[src/rtl/fifo_arb_pkg.sv]
// Shared types and helpers for the FIFO write-port arbiter.
// log2() returns the number of bits needed to hold its argument.
package fifo_arb_pkg;

   typedef enum logic [0:0] {ST_IDLE, ST_XFER} arb_state_t;

   localparam int unsigned PKT_CNT_WIDTH = 16;

   function automatic int unsigned log2(input int unsigned value);
      int unsigned n;
      n = 0;
      for (int unsigned i = 0; i < 32; i++) begin
         if ((value >> i) != 0) n = i + 1;
      end
      return n;
   endfunction

endpackage

[src/rtl/fifo_wr_arbiter_rr_pick.sv]
// Combinational round-robin picker: first set request after i_last_id, modulo N.
// The request vector is doubled so the wrap-around search becomes a plain priority encode.
module rr_pick
   import fifo_arb_pkg::*;
#(
   parameter int unsigned N  = 4,
   parameter int unsigned IW = (log2(N - 1) < 1) ? 1 : log2(N - 1)
) (
   input  logic [N-1:0]  i_req,
   input  logic [IW-1:0] i_last_id,
   output logic          o_any,
   output logic [IW-1:0] o_pick_id
);

   logic [2*N-1:0] w_dbl;
   logic [2*N-1:0] w_mask;
   logic [2*N-1:0] w_cand;

   always_comb begin
      w_dbl = {i_req, i_req};
      w_mask = '0;
      for (int unsigned i = 0; i < 2 * N; i++) begin
         w_mask[i] = (i > 32'(i_last_id)) && (i <= 32'(i_last_id) + N);
      end
      w_cand = w_dbl & w_mask;
      // Descending scan so the lowest candidate position wins.
      o_pick_id = '0;
      for (int unsigned i = 2 * N; i > 0; i--) begin
         if (w_cand[i-1]) o_pick_id = (i - 1 >= N) ? IW'(i - 1 - N) : IW'(i - 1);
      end
   end

   assign o_any = |i_req;

endmodule

[src/rtl/fifo_wr_arbiter.sv]
// Packet-granular round-robin arbiter sharing one FIFO write port among NUM_REQ requesters.
// Throttles on full (and optionally almost-full at grant time); forces release after MAX_PKT_LEN beats.
module fifo_wr_arbiter
   import fifo_arb_pkg::*;
#(
   parameter int unsigned NUM_REQ       = 4,
   parameter int unsigned WIDTH         = 32,
   parameter int unsigned MAX_PKT_LEN   = 256,
   parameter string       ALM_FULL_GATE = "TRUE",
   parameter int unsigned ID_WIDTH      = (log2(NUM_REQ - 1) < 1) ? 1 : log2(NUM_REQ - 1)
) (
   input  logic                     i_clk,
   input  logic                     i_rst_n,
   input  logic [NUM_REQ-1:0]       i_req_valid,
   input  logic [NUM_REQ*WIDTH-1:0] i_req_data,
   input  logic [NUM_REQ-1:0]       i_req_last,
   output logic [NUM_REQ-1:0]       o_req_ready,
   output logic                     o_fifo_wr_en,
   output logic [WIDTH-1:0]         o_fifo_wr_data,
   input  logic                     i_fifo_full,
   input  logic                     i_fifo_almost_full,
   output logic                     o_grant_valid,
   output logic [ID_WIDTH-1:0]      o_grant_id,
   output logic [PKT_CNT_WIDTH-1:0] o_pkt_cnt,
   output logic                     o_err_trunc
);

   localparam bit                     GATE_EN   = (ALM_FULL_GATE == "TRUE");
   localparam logic [15:0]            LAST_BEAT = 16'(MAX_PKT_LEN - 1);

   arb_state_t                 r_state,       w_nxt_state;
   logic [ID_WIDTH-1:0]        r_grant_id,    w_nxt_grant_id;
   logic                       r_grant_valid, w_nxt_grant_valid;
   logic [ID_WIDTH-1:0]        r_last_id,     w_nxt_last_id;
   logic [15:0]                r_beat_cnt,    w_nxt_beat_cnt;
   logic [PKT_CNT_WIDTH-1:0]   r_pkt_cnt,     w_nxt_pkt_cnt;
   logic                       r_err_trunc,   w_nxt_err_trunc;

   logic                       w_any;
   logic [ID_WIDTH-1:0]        w_pick;
   logic                       w_accept;

   rr_pick #(
      .N  (NUM_REQ),
      .IW (ID_WIDTH)
   ) u_pick (
      .i_req     (i_req_valid),
      .i_last_id (r_last_id),
      .o_any     (w_any),
      .o_pick_id (w_pick)
   );

   always_ff @(posedge i_clk or negedge i_rst_n) begin
      if (!i_rst_n) begin
         r_state       <= ST_IDLE;
         r_grant_id    <= '0;
         r_grant_valid <= 1'b0;
         r_last_id     <= ID_WIDTH'(NUM_REQ - 1);
         r_beat_cnt    <= '0;
         r_pkt_cnt     <= '0;
         r_err_trunc   <= 1'b0;
      end else begin
         r_state       <= w_nxt_state;
         r_grant_id    <= w_nxt_grant_id;
         r_grant_valid <= w_nxt_grant_valid;
         r_last_id     <= w_nxt_last_id;
         r_beat_cnt    <= w_nxt_beat_cnt;
         r_pkt_cnt     <= w_nxt_pkt_cnt;
         r_err_trunc   <= w_nxt_err_trunc;
      end
   end

   always_comb begin
      w_nxt_state       = r_state;
      w_nxt_grant_id    = r_grant_id;
      w_nxt_grant_valid = r_grant_valid;
      w_nxt_last_id     = r_last_id;
      w_nxt_beat_cnt    = r_beat_cnt;
      w_nxt_pkt_cnt     = r_pkt_cnt;
      w_nxt_err_trunc   = 1'b0;
      o_req_ready       = '0;
      o_fifo_wr_en      = 1'b0;
      o_fifo_wr_data    = '0;
      w_accept          = 1'b0;

      case (r_state)
         ST_IDLE: begin
            if (w_any && (!GATE_EN || !i_fifo_almost_full)) begin
               w_nxt_grant_id    = w_pick;
               w_nxt_grant_valid = 1'b1;
               w_nxt_beat_cnt    = '0;
               w_nxt_state       = ST_XFER;
            end
         end
         ST_XFER: begin
            o_req_ready[r_grant_id] = ~i_fifo_full;
            o_fifo_wr_data          = i_req_data[r_grant_id*WIDTH +: WIDTH];
            w_accept                = i_req_valid[r_grant_id] & ~i_fifo_full;
            o_fifo_wr_en            = w_accept;
            if (w_accept) begin
               w_nxt_beat_cnt = r_beat_cnt + 16'd1;
               // A last beat always counts as a packet, even when it lands on the length limit.
               if (i_req_last[r_grant_id] || (r_beat_cnt == LAST_BEAT)) begin
                  w_nxt_state       = ST_IDLE;
                  w_nxt_grant_valid = 1'b0;
                  w_nxt_last_id     = r_grant_id;
                  if (i_req_last[r_grant_id]) w_nxt_pkt_cnt   = r_pkt_cnt + PKT_CNT_WIDTH'(1);
                  else                        w_nxt_err_trunc = 1'b1;
               end
            end
         end
         default: w_nxt_state = ST_IDLE;
      endcase
   end

   assign o_grant_valid = r_grant_valid;
   assign o_grant_id    = r_grant_id;
   assign o_pkt_cnt     = r_pkt_cnt;
   assign o_err_trunc   = r_err_trunc;

endmodule

[config.mk]
export PLATFORM = ihp-sg13g2
export DESIGN_NAME = fifo_wr_arbiter
export DESIGN_NICKNAME = d
export VERILOG_FILES = /design/src/rtl/fifo_arb_pkg.sv /design/src/rtl/fifo_wr_arbiter_rr_pick.sv /design/src/rtl/fifo_wr_arbiter.sv
export SDC_FILE = /design/constraint.sdc
export NUM_CORES = 1
export LEC_CHECK = 0
export BUFFER_PORTS_ARGS = -buffer_cell sg13g2_buf_2
export CAP_MARGIN = 5
export CORE_MARGIN = 20
export CORE_UTILIZATION = 47
export CTS_CLUSTER_SIZE = 5
export DETAILED_ROUTE_END_ITERATION = 10
export GPL_TIMING_DRIVEN = 0
export PLACE_DENSITY_LB_ADDON = 0.08
export REMOVE_ABC_BUFFERS = 1
export SYNTH_ARGS = -nofsm -noshare
export SYNTH_HDL_FRONTEND = slang
export SYNTH_SLANG_ARGS = --single-unit
export TNS_END_PERCENT = 10
[constraint.sdc]
create_clock -name i_clk -period 1.35 [get_ports i_clk]
set_input_delay 0.135 -clock i_clk [delete_from_list [all_inputs] [get_ports i_clk]]
set_output_delay 0.135 -clock i_clk [all_outputs]
set_load 0.005 [all_outputs]
After elaboration in Yosys (flattened, before gate mapping) --
Cells that the tools add are included.
Word-level totals: bits in registers 39, bits of input ports 140, logic and storage cells 77
Operators by class: add/subtract/negate cells 3, magnitude comparators 12, equality and inequality tests 4, shifts and indexed selects 1, multiplexer cells 32, bitwise logic cells 5, reduce and logical (&&, ||, !) cells 13
Operators with widths (count):
- <= comparator 3 x 32 -> 1 bit (first input constant) | 4
- indexed part select 128 x 8 -> 32 bit | 1
- <= comparator 2 x 32 -> 1 bit (first input constant) | 2
- adder 16 x 1 -> 16 bit (second input constant) | 2
- <= comparator 1 x 32 -> 1 bit (first input constant) | 1
- 2-to-1 mux 16 bit | 2
- 2-to-1 mux 32 bit | 1
- case mux 16 bit (2 select lines) | 1
- == test 16 x 8 -> 1 bit (second input constant) | 1
- 2-to-1 mux 2 bit | 8
- 2-to-1 mux 1 bit | 14
- AND 8 bit | 1
- AND reduction 3 bit | 2
- logical AND 1 bit | 5
- adder 2 x 3 -> 4 bit (second input constant) | 1
- AND 4 bit | 1
- binary-select mux 1 bit (select 2 bit) | 2
- greater-than comparator 2 bit (first input constant) | 2
- 2-to-1 mux 4 bit | 1
- != test 2 x 1 -> 1 bit (second input constant) | 2
- case mux 1 bit (2 select lines) | 2
- AND reduction 2 bit | 2
- AND reduction 4 bit | 1
- OR reduction 4 bit | 1
- other kinds (9) | 10

Longest topological paths before layout --
Gate-level depths: netlist of run 1.
depth in word-level cells 12, mapped depth 8, mapped depth without buffers 6

Cells and area by module --
From an unflattened synthesis of run 1, not the netlist that was laid out.
Second synthesis, totals: cell total of the unflattened synthesis 286, area, all modules 5318.0 um^2
Modules (own cells, without submodules):
- fifo_wr_arbiter | instances 1, cells an instance 271, area each 5167.4 um^2
- rr_pick | instances 1, cells an instance 15, area each 150.6 um^2

Worst setup path before layout of run 1 --
No wires, ideal clock.
path kind reg-to-reg, start point reg r_grant_id[0], in the netlist o_grant_id[0], end point reg r_last_id[0], setup time 0.122 ns, arrival time 1.033 ns, required time 1.228 ns, path slack 0.195 ns, cell stages (with the launch flop) 8, path through dfrbpq_1 > buf_4 > mux2_1 > and3_1 > nor2_2 > inv_1 > a21oi_2 > mux2_1
On the way: longest elaborated chain between the ends 4, elaborated cells between the ends (all ways) 7
RTL lines:
- from (decl) | line fifo_wr_arbiter.sv:32 | logic [ID_WIDTH-1:0] r_grant_id, w_nxt_grant_id;
- from (signal assigned) | line fifo_wr_arbiter.sv:64 | r_grant_id <= w_nxt_grant_id;
- binary-select mux 1 bit (select 2 bit), on equally long branches | line fifo_wr_arbiter.sv:98, fifo_wr_arbiter.sv:103
- 2-to-1 mux 1 bit, on equally long branches | line fifo_wr_arbiter.sv:98, fifo_wr_arbiter.sv:103
- AND 1 bit / logical OR 1 bit (equally long branches) | line fifo_wr_arbiter.sv:98, fifo_wr_arbiter.sv:103
- AND reduction 3 bit (no source line)
- to (signal assigned) | line fifo_wr_arbiter.sv:58 | r_last_id <= ID_WIDTH'(NUM_REQ - 1);
- to (signal assigned) | line fifo_wr_arbiter.sv:66 | r_last_id <= w_nxt_last_id;
- to (decl) | line fifo_wr_arbiter.sv:34 | logic [ID_WIDTH-1:0] r_last_id, w_nxt_last_id;
Parallel ways exist; a longest one is shown, timed or not. The select of a mux whose other input is x is not followed. A chain may end at the register's enable or synchronous reset.

Worst setup path after layout of run 1 --
start point reg r_state, end point reg r_pkt_cnt[14], in the netlist o_pkt_cnt[14]
On the way: longest elaborated chain between the ends 1
RTL lines:
- from (decl) | line fifo_wr_arbiter.sv:31 | arb_state_t r_state, w_nxt_state;
- from (signal assigned) | line fifo_wr_arbiter.sv:63 | r_state <= w_nxt_state;
- AND reduction 4 bit (no source line)
- to (signal assigned) | line fifo_wr_arbiter.sv:68 | r_pkt_cnt <= w_nxt_pkt_cnt;
- to (decl) | line fifo_wr_arbiter.sv:36 | logic [PKT_CNT_WIDTH-1:0] r_pkt_cnt, w_nxt_pkt_cnt;
No other way between the ends.

==> results of run 1 <==
[power groups by stage]
stage	logic [µW]	registers, µW	clock network, µW
2_1_floorplan	1660	2230	0
4_1_cts	2980	2010	508
5_1_grt	3240	2030	547
3_3_place_gp	2560	2340	0
6_report	3040	2010	499
3_5_place_dp	2820	1970	0
[layer usage]
metal | GRT usage [%] | share of wire, % | wire (µm) | vias to the layer above
Metal1 | - | - | - | 1574
Metal2 | 28.53 | 59 | 9669 | 1384
Metal3 | 13.70 | 38 | 6258 | 71
Metal4 | 0 | 3.0 | 500 | 0
Metal5 | 0 | 0 | 0 | -
[cells by family after synthesis]
group / count (synthesis)
compound gates: 30
xor+xnor: 21
buf+inv: 38
flops: 39
mux: 39
simple gates: 123
[state kept, by name, indices dropped and copies added (netlist names)]
register       cells
o_pkt_cnt         16
o_grant_id         2
o_err_trunc        1
r_state            1
r_beat_cnt        16
o_grant_valid      1
r_last_id          2
[area by class of cell]
class                   count  area (µm²)
fillers                   534        3264
inverters                  15       83.46
clock buffers               9       130.6
flip-flops and latches     39        1916
multi-input cells         213        3133
clock inverters             1       5.443
repair buffers            247        2342
[Yosys cell counts, types with 10 or more instances]
library cell / instances / share of area [%]
and2_1: 44 / 7.4
dfrbpq_1: 39 / 36
mux4_1: 33 / 23
xnor2_1: 19 / 5.1
nor2_1: 17 / 2.3
nand3_1: 16 / 2.7
inv_1: 15 / 1.5
buf_1: 12 / 1.6
a21oi_1: 11 / 1.9
nand2_1: 10 / 1.4
nand4_1: 10 / 2.0
o21ai_1: 10 / 1.7
[critical path, delay by kind of cell, from the launching register on]
kind	cells	cell delay, ns
flops	1	0.21
buf+inv	5	0.45
simple gates	3	0.35
compound gates	1	0.09
xor+xnor	1	0.11
[repair_timing]
| item | 4_1_cts | 5_1_grt |
|---|---|---|
| resized for setup | 35 | 8 |
| setup buffers | 15 | 10 |
| endpoints found under the hold margin | 0 | 0 |
| endpoints found under the setup margin | 73 | 39 |
| pin swaps | 6 | 9 |
[per-stage QoR]
stage | utilization (%) | setup TNS, ns | std cells
after floorplan | - | -47.44 | 267
after global placement | 63.40 | -74.93 | 463
after detailed placement | 65.40 | -22.28 | 493
after CTS | 68.80 | -0.01084 | 515
after global routing | 69.99 | -1.005 | 524
final | 69.99 | 0 | 524
[how the worst min path moves through the flow]
stage,startpoint,cells after the start,end
floorplan,i_rst_n,0,o_err_trunc$_DFF_PN0_
global placement,o_pkt_cnt[15]$_DFFE_PN0P_,1,o_pkt_cnt[15]$_DFFE_PN0P_
detailed placement,o_pkt_cnt[15]$_DFFE_PN0P_,1,o_pkt_cnt[15]$_DFFE_PN0P_
CTS,i_fifo_almost_full,3,o_grant_id[0]$_DFFE_PN0P_
global route,i_fifo_almost_full,3,o_grant_id[0]$_DFFE_PN0P_
finish,i_fifo_almost_full,3,r_state$_DFF_PN0_
==> run metrics, run 1 <==
Finished Cell Area 0.007611 mm²; placed cell areas 0.007112 mm²; Die ar. between 0.02 and 0.025 mm²; largest family of logic cells by synthesized area multiplexers; post-synthesis compound-gate area fraction 5.744%; Slew @ Worst Pin ~0.24 ns; Main synth FF type dfrbpq_1; CP endpoint o_pkt_cnt[14]$_DFFE_PN0P_; antenna diode instance count 0; R2R depth 10; Ports 197; commonest non-fill, non-tap cell in the layout buf_2; Max-Cap Viols 0; die width 146.9 µm; total power 5552 µW; TritonCTS clock tree built; DR vias roughly 3000; peak supply drop 11.36 mV; Syn Std Cell Area 0.005369 mm²; DRC viols 0; simple-gate portion of the synthesized area 21.33%; Synth Warn # 1; Arr. time, crit path 1.45 ns; Worst-Skew Late Latency about 0.23 ns; Cells after Synth just under 300; XOR/XNOR share of the synthesized area between 5 and 6%; clock buffer depth 2; LEAKAGE ~0.26 µW; Worst setup SP type flop; GPL Wtd Cong 0.5984; floorplan core area 0.01088 mm²; Slew headroom 90.57%; Routed WL per cell 31.35 µm; CTS Buf Count 9; Max Fclk 741.9 MHz; period utilization 99.84%; slowest CP cell dfrbpq_2; setup violators final 0; sw power about 1500 µW; die height between 100 and 150 µm; Comb pwr share 54.8%; vias per inst 5.781; share of layout cells above drive strength 1 44.85%; worst min-delay path category in2reg; Switching Fraction 27.83%; Final Slew Violations 0; sequential element share of the synthesized area 35.59%; capturing point of the worst reg2reg path o_pkt_cnt[14]$_DFFE_PN0P_; Routed Antenna Nets 0; Int Pwr ~4000 µW; CTS Root Cell buf_4; Crit Path Class reg2reg; mux contribution to synthesized area 25.45%; FP Rows 27; RSZ-0062 raised after global routing true; CP startpoint r_state$_DFF_PN0_; vias in the first global route 3000; commonest cells after routing, fill and taps aside buf_2 (204), and2_1 (44), dfrbpq_1 (36); Post-CTS Hold Buffers 0; initial antenna violation count 0; final worst slack 0.002142 ns; clk_skew 0.005758 ns; Final #Nets 665; largest net degree at the start of global routing 9; worst hold slack 0.1430 ns; Area growth, synth to finish 41.77%; Flop pwr share 36.2%; Detailed Place HPWL 13.96 mm; min Tclk post-route ~1.3 ns; All-Layer GR Usage ~10%; Syn Area/Cell 18.51 µm²; CP dominant cell by count buf_8; reg-to-reg startpoint r_state$_DFF_PN0_; endpoints failing hold 0; first-pass GRT wire length 23.39 mm; Power Density 729.4 mW/mm²; Worst Path Required 1.45 ns; Clock power frac about 9.0%; Worst path max stage delay 0.21 ns; Seq cells post-synth 39; Port Buffers slightly below 200; crit-path cells buf_8, buf_16, nor2b_2, nand3_1, buf_1, a21oi_2, buf_8, buf_4, nand4_1, xnor2_1; status completed; worst-path maximum fanout 7; Initial Util 49.37%; max-fanout violation count 0; TAP cells 0; Clock transition at path regs 0.04 ns; Worst Setup End Kind flop; Setup WS pre-CTS -0.9337 ns; Sink Count 39; DR pass1 iterations 4; total routed wirelength 16.43 mm; H-tree depth 3; GRT overflow 0; post-synthesis cell type count 32; setup slack, reg-to-reg 0.002 ns; DRT iter0 DRCs 131
Power figures use the tool's default switching activity.
==> inputs of run 2 (changes only) <==
--- a/config.mk
+++ b/config.mk
@@ -7,8 +7,10 @@
 export LEC_CHECK = 0
 export BUFFER_PORTS_ARGS = -buffer_cell sg13g2_buf_2
 export CAP_MARGIN = 5
+export CELL_PAD_IN_SITES_DETAIL_PLACEMENT = 1
+export CELL_PAD_IN_SITES_GLOBAL_PLACEMENT = 1
 export CORE_MARGIN = 20
-export CORE_UTILIZATION = 47
+export CORE_UTILIZATION = 35
 export CTS_CLUSTER_SIZE = 5
 export DETAILED_ROUTE_END_ITERATION = 10
 export GPL_TIMING_DRIVEN = 0
==> run 2 against run 1 <==
Combinational power barely moved. Routed wire length rose by 7.9%. Count of clock-buffer cells in the layout did not move. Sequential power barely moved. Sequential share of layout area rose by 0.28 points. Power barely moved. Largest cell class unchanged. Largest power group unchanged.
==> run metrics, run 2 (same netlist as run 1, synthesis figures left out) <==
initial antenna violation count 0 (unchanged); Ports 197 (unchanged); CP top delay family buffers and inverters; placed cell areas 0.007105 mm² (-0.10%); vias per inst 5.887 (+1.8%); worst-path maximum fanout 8 (+1); die height 163.9 µm (+12%); Worst setup SP type flop; DRC viols 0 (unchanged); Max Fclk 760.3 MHz (+2.5%); slowest CP cell mux4_1; Routed WL per cell 34.62 µm (+10%); DR pass1 iterations 4 (unchanged); floorplan core area 0.01492 mm² (+37%); Worst Path Required 1.22 ns (-0.23 ns); Die ar. 0.02685 mm² (+24%); Post-CTS Hold Buffers 0 (unchanged); R2R depth 9 (-1); Slew headroom 88.67% (-1.9 points); Worst Setup End Kind output port; Finished Core Util 50.40% (-20 points); crit-path cells buf_2, buf_8, mux4_1, and2_1, buf_2; Routed Antenna Nets 0 (unchanged); FP Rows 32 (+19%); TAP cells 0 (unchanged); H-tree depth 3 (unchanged); commonest cells after routing, fill and taps aside buf_2 (207), and2_1 (44), dfrbpq_1 (37); dpl cells 492 (-0.20%); Worst path max stage delay 0.23 ns (+0.02 ns); TritonCTS clock tree built; status completed; Arr. time, crit path 1.18 ns (-0.27 ns); All-Layer GR Usage 8.745% (-1.3 points); share of layout cells above drive strength 1 46.29% (+1.4 points); vias in the first global route 3153 (+5.1%); period utilization 97.43% (-2.4 points); endpoints failing hold 0 (unchanged); LEAKAGE 0.4616 µW (+79%); Final Slew Violations 0 (unchanged); CTS Buf Count 9 (unchanged); CTS Root Cell buf_4; Clock transition at path regs 0.04 ns (about the same); DRT iter0 DRCs 118 (-9.9%); Final #Nets 653 (-1.8%); Port Buffers 196 (unchanged); Crit Path Class reg2out; CP Buf/Inv Count 3 (-2); Switching Fraction 28.36% (+0.53 points); peak supply drop 10.25 mV (-9.8%); Detailed Place HPWL 15.07 mm (+8.0%); Power Density 738.9 mW/mm² (+1.3%); clock buffer depth 2 (unchanged); Max-Cap Viols 0 (unchanged); # fillers 1054 (+97%); Setup WS pre-CTS -0.9894 ns (-0.05573 ns); die width 163.9 µm (+12%); Worst-Skew Late Latency 0.22 ns (about the same); Finished Cell Area 0.007521 mm² (-1.2%); Initial Util 35.98% (-13 points); Int Pwr 3980 µW (-0.66%); CP dominant cell by count buf_2; worst min-delay path category in2async; reg-to-reg startpoint o_grant_id[0]$_DFFE_PN0P_; commonest non-fill, non-tap cell in the layout buf_2; setup slack, reg-to-reg 0.04 ns (+0.04 ns); largest net degree at the start of global routing 9 (unchanged); GPL Wtd Cong 0.5539 (-7.4%); GRT overflow 0 (unchanged); Flop pwr share 35.8% (-0.4 points); first-pass GRT wire length 25.11 mm (+7.3%); Comb pwr share 55.2% (+0.4 points); total routed wirelength 17.72 mm (+7.9%); Sink Count 39 (unchanged); Layout Cells excl Fill 512 (-2.3%); clk_skew 0.005097 ns (-0.0006604 ns); Area growth, synth to finish 40.08%; Levels on crit path 5 (-5); capturing point of the worst reg2reg path o_pkt_cnt[12]$_DFFE_PN0P_; sw power 1576 µW (+2.0%); setup violators final 0 (unchanged); Slew @ Worst Pin 0.2840 ns (+0.04754 ns); DR vias 3014 (-0.50%); Clock power frac 9.0% (about the same); antenna diode instance count 0 (unchanged); final worst slack 0.03473 ns (+0.03259 ns); min Tclk post-route 1.315 ns (-0.03259 ns); RSZ-0062 raised after global routing true; max-fanout violation count 0 (unchanged)
## run 2: layout make-up
| type | instances | area [µm²] | area share (%) |
|---|---|---|---|
| Sequential cell | 39 | 1914 | 25.45 |
| Clock buffer | 9 | 130.6 | 1.737 |
| Timing Repair Buffer | 235 | 2244 | 29.84 |
| Clock inverter | 1 | 5.443 | 0.07238 |
| Multi-Input combinational cell | 213 | 3141 | 41.76 |
| Inverter | 15 | 85.28 | 1.134 |
## run 2: what timing repair did
item | CTS | global route
pin swaps | 5 | 9
resized for setup | 34 | 10
setup buffers | 10 | 1
endpoints found under the setup margin | 74 | 45
## run 2: worst reg2reg max path: cells and delay by family (launching register included)
| kind | cells | stage delay [ns] |
|---|---|---|
| XOR/XNOR | 1 | 0.12 |
| multiplexers | 1 | 0.15 |
| buffers and inverters | 4 | 0.35 |
| flip-flops | 1 | 0.20 |
| AND/OR/NAND/NOR | 2 | 0.24 |
| AO/OA/AOI/OAI | 1 | 0.14 |
## run 2: per-stage QoR
| step | power (µW) | hold WS (ns) | setup TNS, ns |
|---|---|---|---|
| 4_1_cts | 5560 | 0.1031 | 0 |
| 3_3_place_gp | 5141 | 0.2707 | -80.57 |
| 6_report | 5557 | 0.1081 | 0 |
| 5_1_grt | 5826 | 0.09875 | -0.8873 |
| 3_5_place_dp | 4854 | 0.2744 | -29.64 |
| 2_1_floorplan | 3888 | 0.2320 | -47.44 |
## run 2: worst max path at each step
| stage | startpoint | to | slack, ns |
|---|---|---|---|
| after floorplan | o_grant_id[0]$_DFFE_PN0P_ | o_pkt_cnt[7]$_DFFE_PN0P_ | -0.99 |
| after global placement | o_grant_id[0]$_DFFE_PN0P_ | o_pkt_cnt[7]$_DFFE_PN0P_ | -1.52 |
| after detailed placement | o_grant_id[0]$_DFFE_PN0P_ | o_pkt_cnt[7]$_DFFE_PN0P_ | -0.99 |
| after CTS | o_grant_id[1]$_DFFE_PN0P_ | o_fifo_wr_data[27] | 0.003 |
| after global routing | o_grant_id[0]$_DFFE_PN0P_ | o_pkt_cnt[15]$_DFFE_PN0P_ | -0.06 |
| final | o_grant_id[0]$_DFFE_PN0P_ | o_fifo_wr_data[20] | 0.03 |
## run 2: metal layers
layer   up-vias  wire length (µm)  track usage (%)
Metal3       35              6554            11.61
Metal5        -                 0                0
Metal2     1421             10990            24.98
Metal1     1558                 -                -
Metal4        0               178                0
## run 2: power groups by stage
| stage | clock, µW | combinational (µW) | sequential, µW |
|---|---|---|---|
| after global routing | 559 | 3260 | 2010 |
| final | 499 | 3070 | 1990 |
| after CTS | 518 | 3060 | 1990 |
| after floorplan | 0 | 1660 | 2230 |
| after global placement | 0 | 2740 | 2410 |
| after detailed placement | 0 | 2860 | 1990 |
==> inputs of run 3 (changes only) <==
--- a/config.mk
+++ b/config.mk
@@ -14,7 +14,7 @@
 export CTS_CLUSTER_SIZE = 5
 export DETAILED_ROUTE_END_ITERATION = 10
 export GPL_TIMING_DRIVEN = 0
-export PLACE_DENSITY_LB_ADDON = 0.08
+export PLACE_DENSITY_LB_ADDON = 0.25
 export REMOVE_ABC_BUFFERS = 1
 export SYNTH_ARGS = -nofsm -noshare
 export SYNTH_HDL_FRONTEND = slang
==> run 3 against run 2 <==
Final cell count up 1.2%. Global-route usage up 0.22 points. Core utilization about the same. Die area unchanged. Critical endpoint is now o_pkt_cnt[2]$_DFFE_PN0P_. Non-clock buffer count up 6. Clock power about the same. First-iteration DRC count up 10%. Register-to-register slack worse by 0.02 ns.
==> run metrics, run 3 (same netlist as run 1, synthesis figures left out) <==
Worst Setup End Kind flop; max-fanout violation count 0 (unchanged); min Tclk post-route 1.331 ns (+0.01588 ns); die height 163.9 µm (unchanged); FP Rows 32 (unchanged); crit-path cells buf_8, mux2_1, nand3_1, a21oi_2, buf_8, buf_1, buf_1, nand3_1, xnor2_1; setup slack, reg-to-reg 0.02 ns (-0.02 ns); CTS Root Cell buf_4; Die ar. 0.02685 mm² (unchanged); initial antenna violation count 0 (unchanged); Slew @ Worst Pin 0.2801 ns (-0.003927 ns); WHS Path Cells 3; status completed; endpoints failing hold 0 (unchanged); Max Fclk 751.2 MHz (-1.2%); floorplan core area 0.01492 mm² (unchanged); setup TNS 0 ns (unchanged); DRC viols 0 (unchanged); total routed wirelength 18.37 mm (+3.7%); Metal2 WL 11.24 mm (+2.3%); Layout Cells excl Fill 518 (+1.2%); TritonCTS clock tree built; vias per inst 5.876 (-0.17%); Routed WL per cell 35.47 µm (+2.5%); slowest CP cell dfrbpq_2; GRT overflow 0 (unchanged); clk_skew 0.005562 ns (+0.0004643 ns); Worst-Skew Late Latency 0.22 ns (about the same); Metal4 routed WL 406 µm (+130%); dpl cells 496 (+0.81%); Crit Path Class reg2reg; Worst setup SP type flop; Hold Path Origin i_fifo_almost_full; commonest non-fill, non-tap cell in the layout buf_2; DR pass1 iterations 4 (unchanged); largest net degree at the start of global routing 9 (unchanged); TAP cells 0 (unchanged); peak supply drop 23.45 mV (+130%); Final #Nets 659 (+0.92%); Hold Path End r_state$_DFF_PN0_; GPL Wtd Cong 0.5146 (-7.1%); setup violators final 0 (unchanged); Max-Cap Viols 0 (unchanged); DRT iter0 DRCs 130 (+10%); Finished Cell Area 0.007523 mm² (about the same); Area growth, synth to finish 40.11% (about the same); Worst path max stage delay 0.21 ns (-0.02 ns); Ports 197 (unchanged); total power 5525 µW (-0.57%); Detailed Place HPWL 15.85 mm (+5.2%); Finished Core Util 50.41% (about the same); All-Layer GR Usage 8.966% (+0.22 points); R2R depth 9 (unchanged); Metal3 WL post-DR 6.728 mm (+2.7%); commonest cells after routing, fill and taps aside buf_2 (206), and2_1 (44), dfrbpq_1 (36); Arr. time, crit path 1.44 ns (+0.26 ns); Slew headroom 88.83% (+0.16 points); capturing point of the worst reg2reg path o_pkt_cnt[2]$_DFFE_PN0P_; # fillers 1044 (-0.95%); worst min-delay path category in2reg; antenna diode instance count 0 (unchanged); clock buffer depth 2 (unchanged); LEAKAGE 0.4631 µW (+0.32%); first-pass GRT wire length 25.65 mm (+2.2%); reg-to-reg startpoint o_grant_id[0]$_DFFE_PN0P_; Final Slew Violations 0 (unchanged); Sink Count 39 (unchanged); Routed Antenna Nets 0 (unchanged); CTS Buf Count 9 (unchanged); period utilization 98.60% (+1.2 points); share of layout cells above drive strength 1 45.75% (-0.54 points); vias in the first global route 3067 (-2.7%); Worst Path Required 1.45 ns (+0.23 ns); placed cell areas 0.007134 mm² (+0.41%); RSZ-0062 raised after global routing true; worst-path maximum fanout 8 (unchanged); die width 163.9 µm (unchanged); DR vias 3044 (+1.0%); Clock transition at path regs 0.04 ns (about the same); H-tree depth 3 (unchanged); Post-CTS Hold Buffers 0 (unchanged); Power Density 734.5 mW/mm² (-0.59%); Port Buffers 196 (unchanged); Initial Util 35.98% (unchanged)
[run 3: layer usage]
layer	up-vias	share of wire (%)	GRT usage (%)
Metal1	1571	-	-
Metal2	1422	61	25.34
Metal3	51	37	11.84
Metal4	0	2.2	0.3601
Metal5	-	0	0
[run 3: layout make-up]
type | instances | area (µm²) | share of cell area, %
clock buffers | 9 | 130.6 | 1.737
repair buffers | 241 | 2248 | 29.88
clock inverters | 1 | 5.443 | 0.07236
multi-input cells | 213 | 3139 | 41.73
inverters | 15 | 83.46 | 1.110
flip-flops and latches | 39 | 1916 | 25.47
[run 3: power breakdown]
group	total (µW)	internal, µW	switching [µW]
combinational	3030	1870	1170
sequential	1990	1840	156
clock	497	246	250
total	5530	3950	1570
[run 3: how the worst max path moves through the flow]
stage / endpoint / startpoint / slack, ns
floorplan: o_pkt_cnt[7]$_DFFE_PN0P_ / o_grant_id[0]$_DFFE_PN0P_ / -0.99
global placement: o_pkt_cnt[7]$_DFFE_PN0P_ / o_grant_id[0]$_DFFE_PN0P_ / -1.52
CTS: o_pkt_cnt[7]$_DFFE_PN0P_ / r_state$_DFF_PN0_ / -0.007
detailed placement: o_pkt_cnt[7]$_DFFE_PN0P_ / o_grant_id[0]$_DFFE_PN0P_ / -0.75
finish: o_pkt_cnt[2]$_DFFE_PN0P_ / o_grant_id[0]$_DFFE_PN0P_ / 0.02
global route: o_pkt_cnt[2]$_DFFE_PN0P_ / o_grant_id[0]$_DFFE_PN0P_ / -0.07
[run 3: per-stage QoR]
| stage | hold WS [ns] | setup slack [ns] |
|---|---|---|
| after global routing | 0.1447 | -0.06782 |
| after CTS | 0.1458 | -0.006928 |
| after floorplan | 0.2320 | -0.9947 |
| after global placement | 0.2714 | -1.518 |
| after detailed placement | 0.2735 | -0.7469 |
| final | 0.1505 | 0.01885 |
[run 3: worst max-delay path, delay by kind of cell (launching register included)]
| kind | cells | cell delay [ns] |
|---|---|---|
| compound gates | 1 | 0.16 |
| xor+xnor | 1 | 0.10 |
| buf+inv | 4 | 0.35 |
| flops | 1 | 0.21 |
| mux | 1 | 0.15 |
| simple gates | 2 | 0.25 |
[run 3: timing repair]
action | CTS | global route
pin swaps | 5 | 9
resized for setup | 26 | 15
endpoints found under the setup margin | 72 | 46
setup buffers | 9 | 8
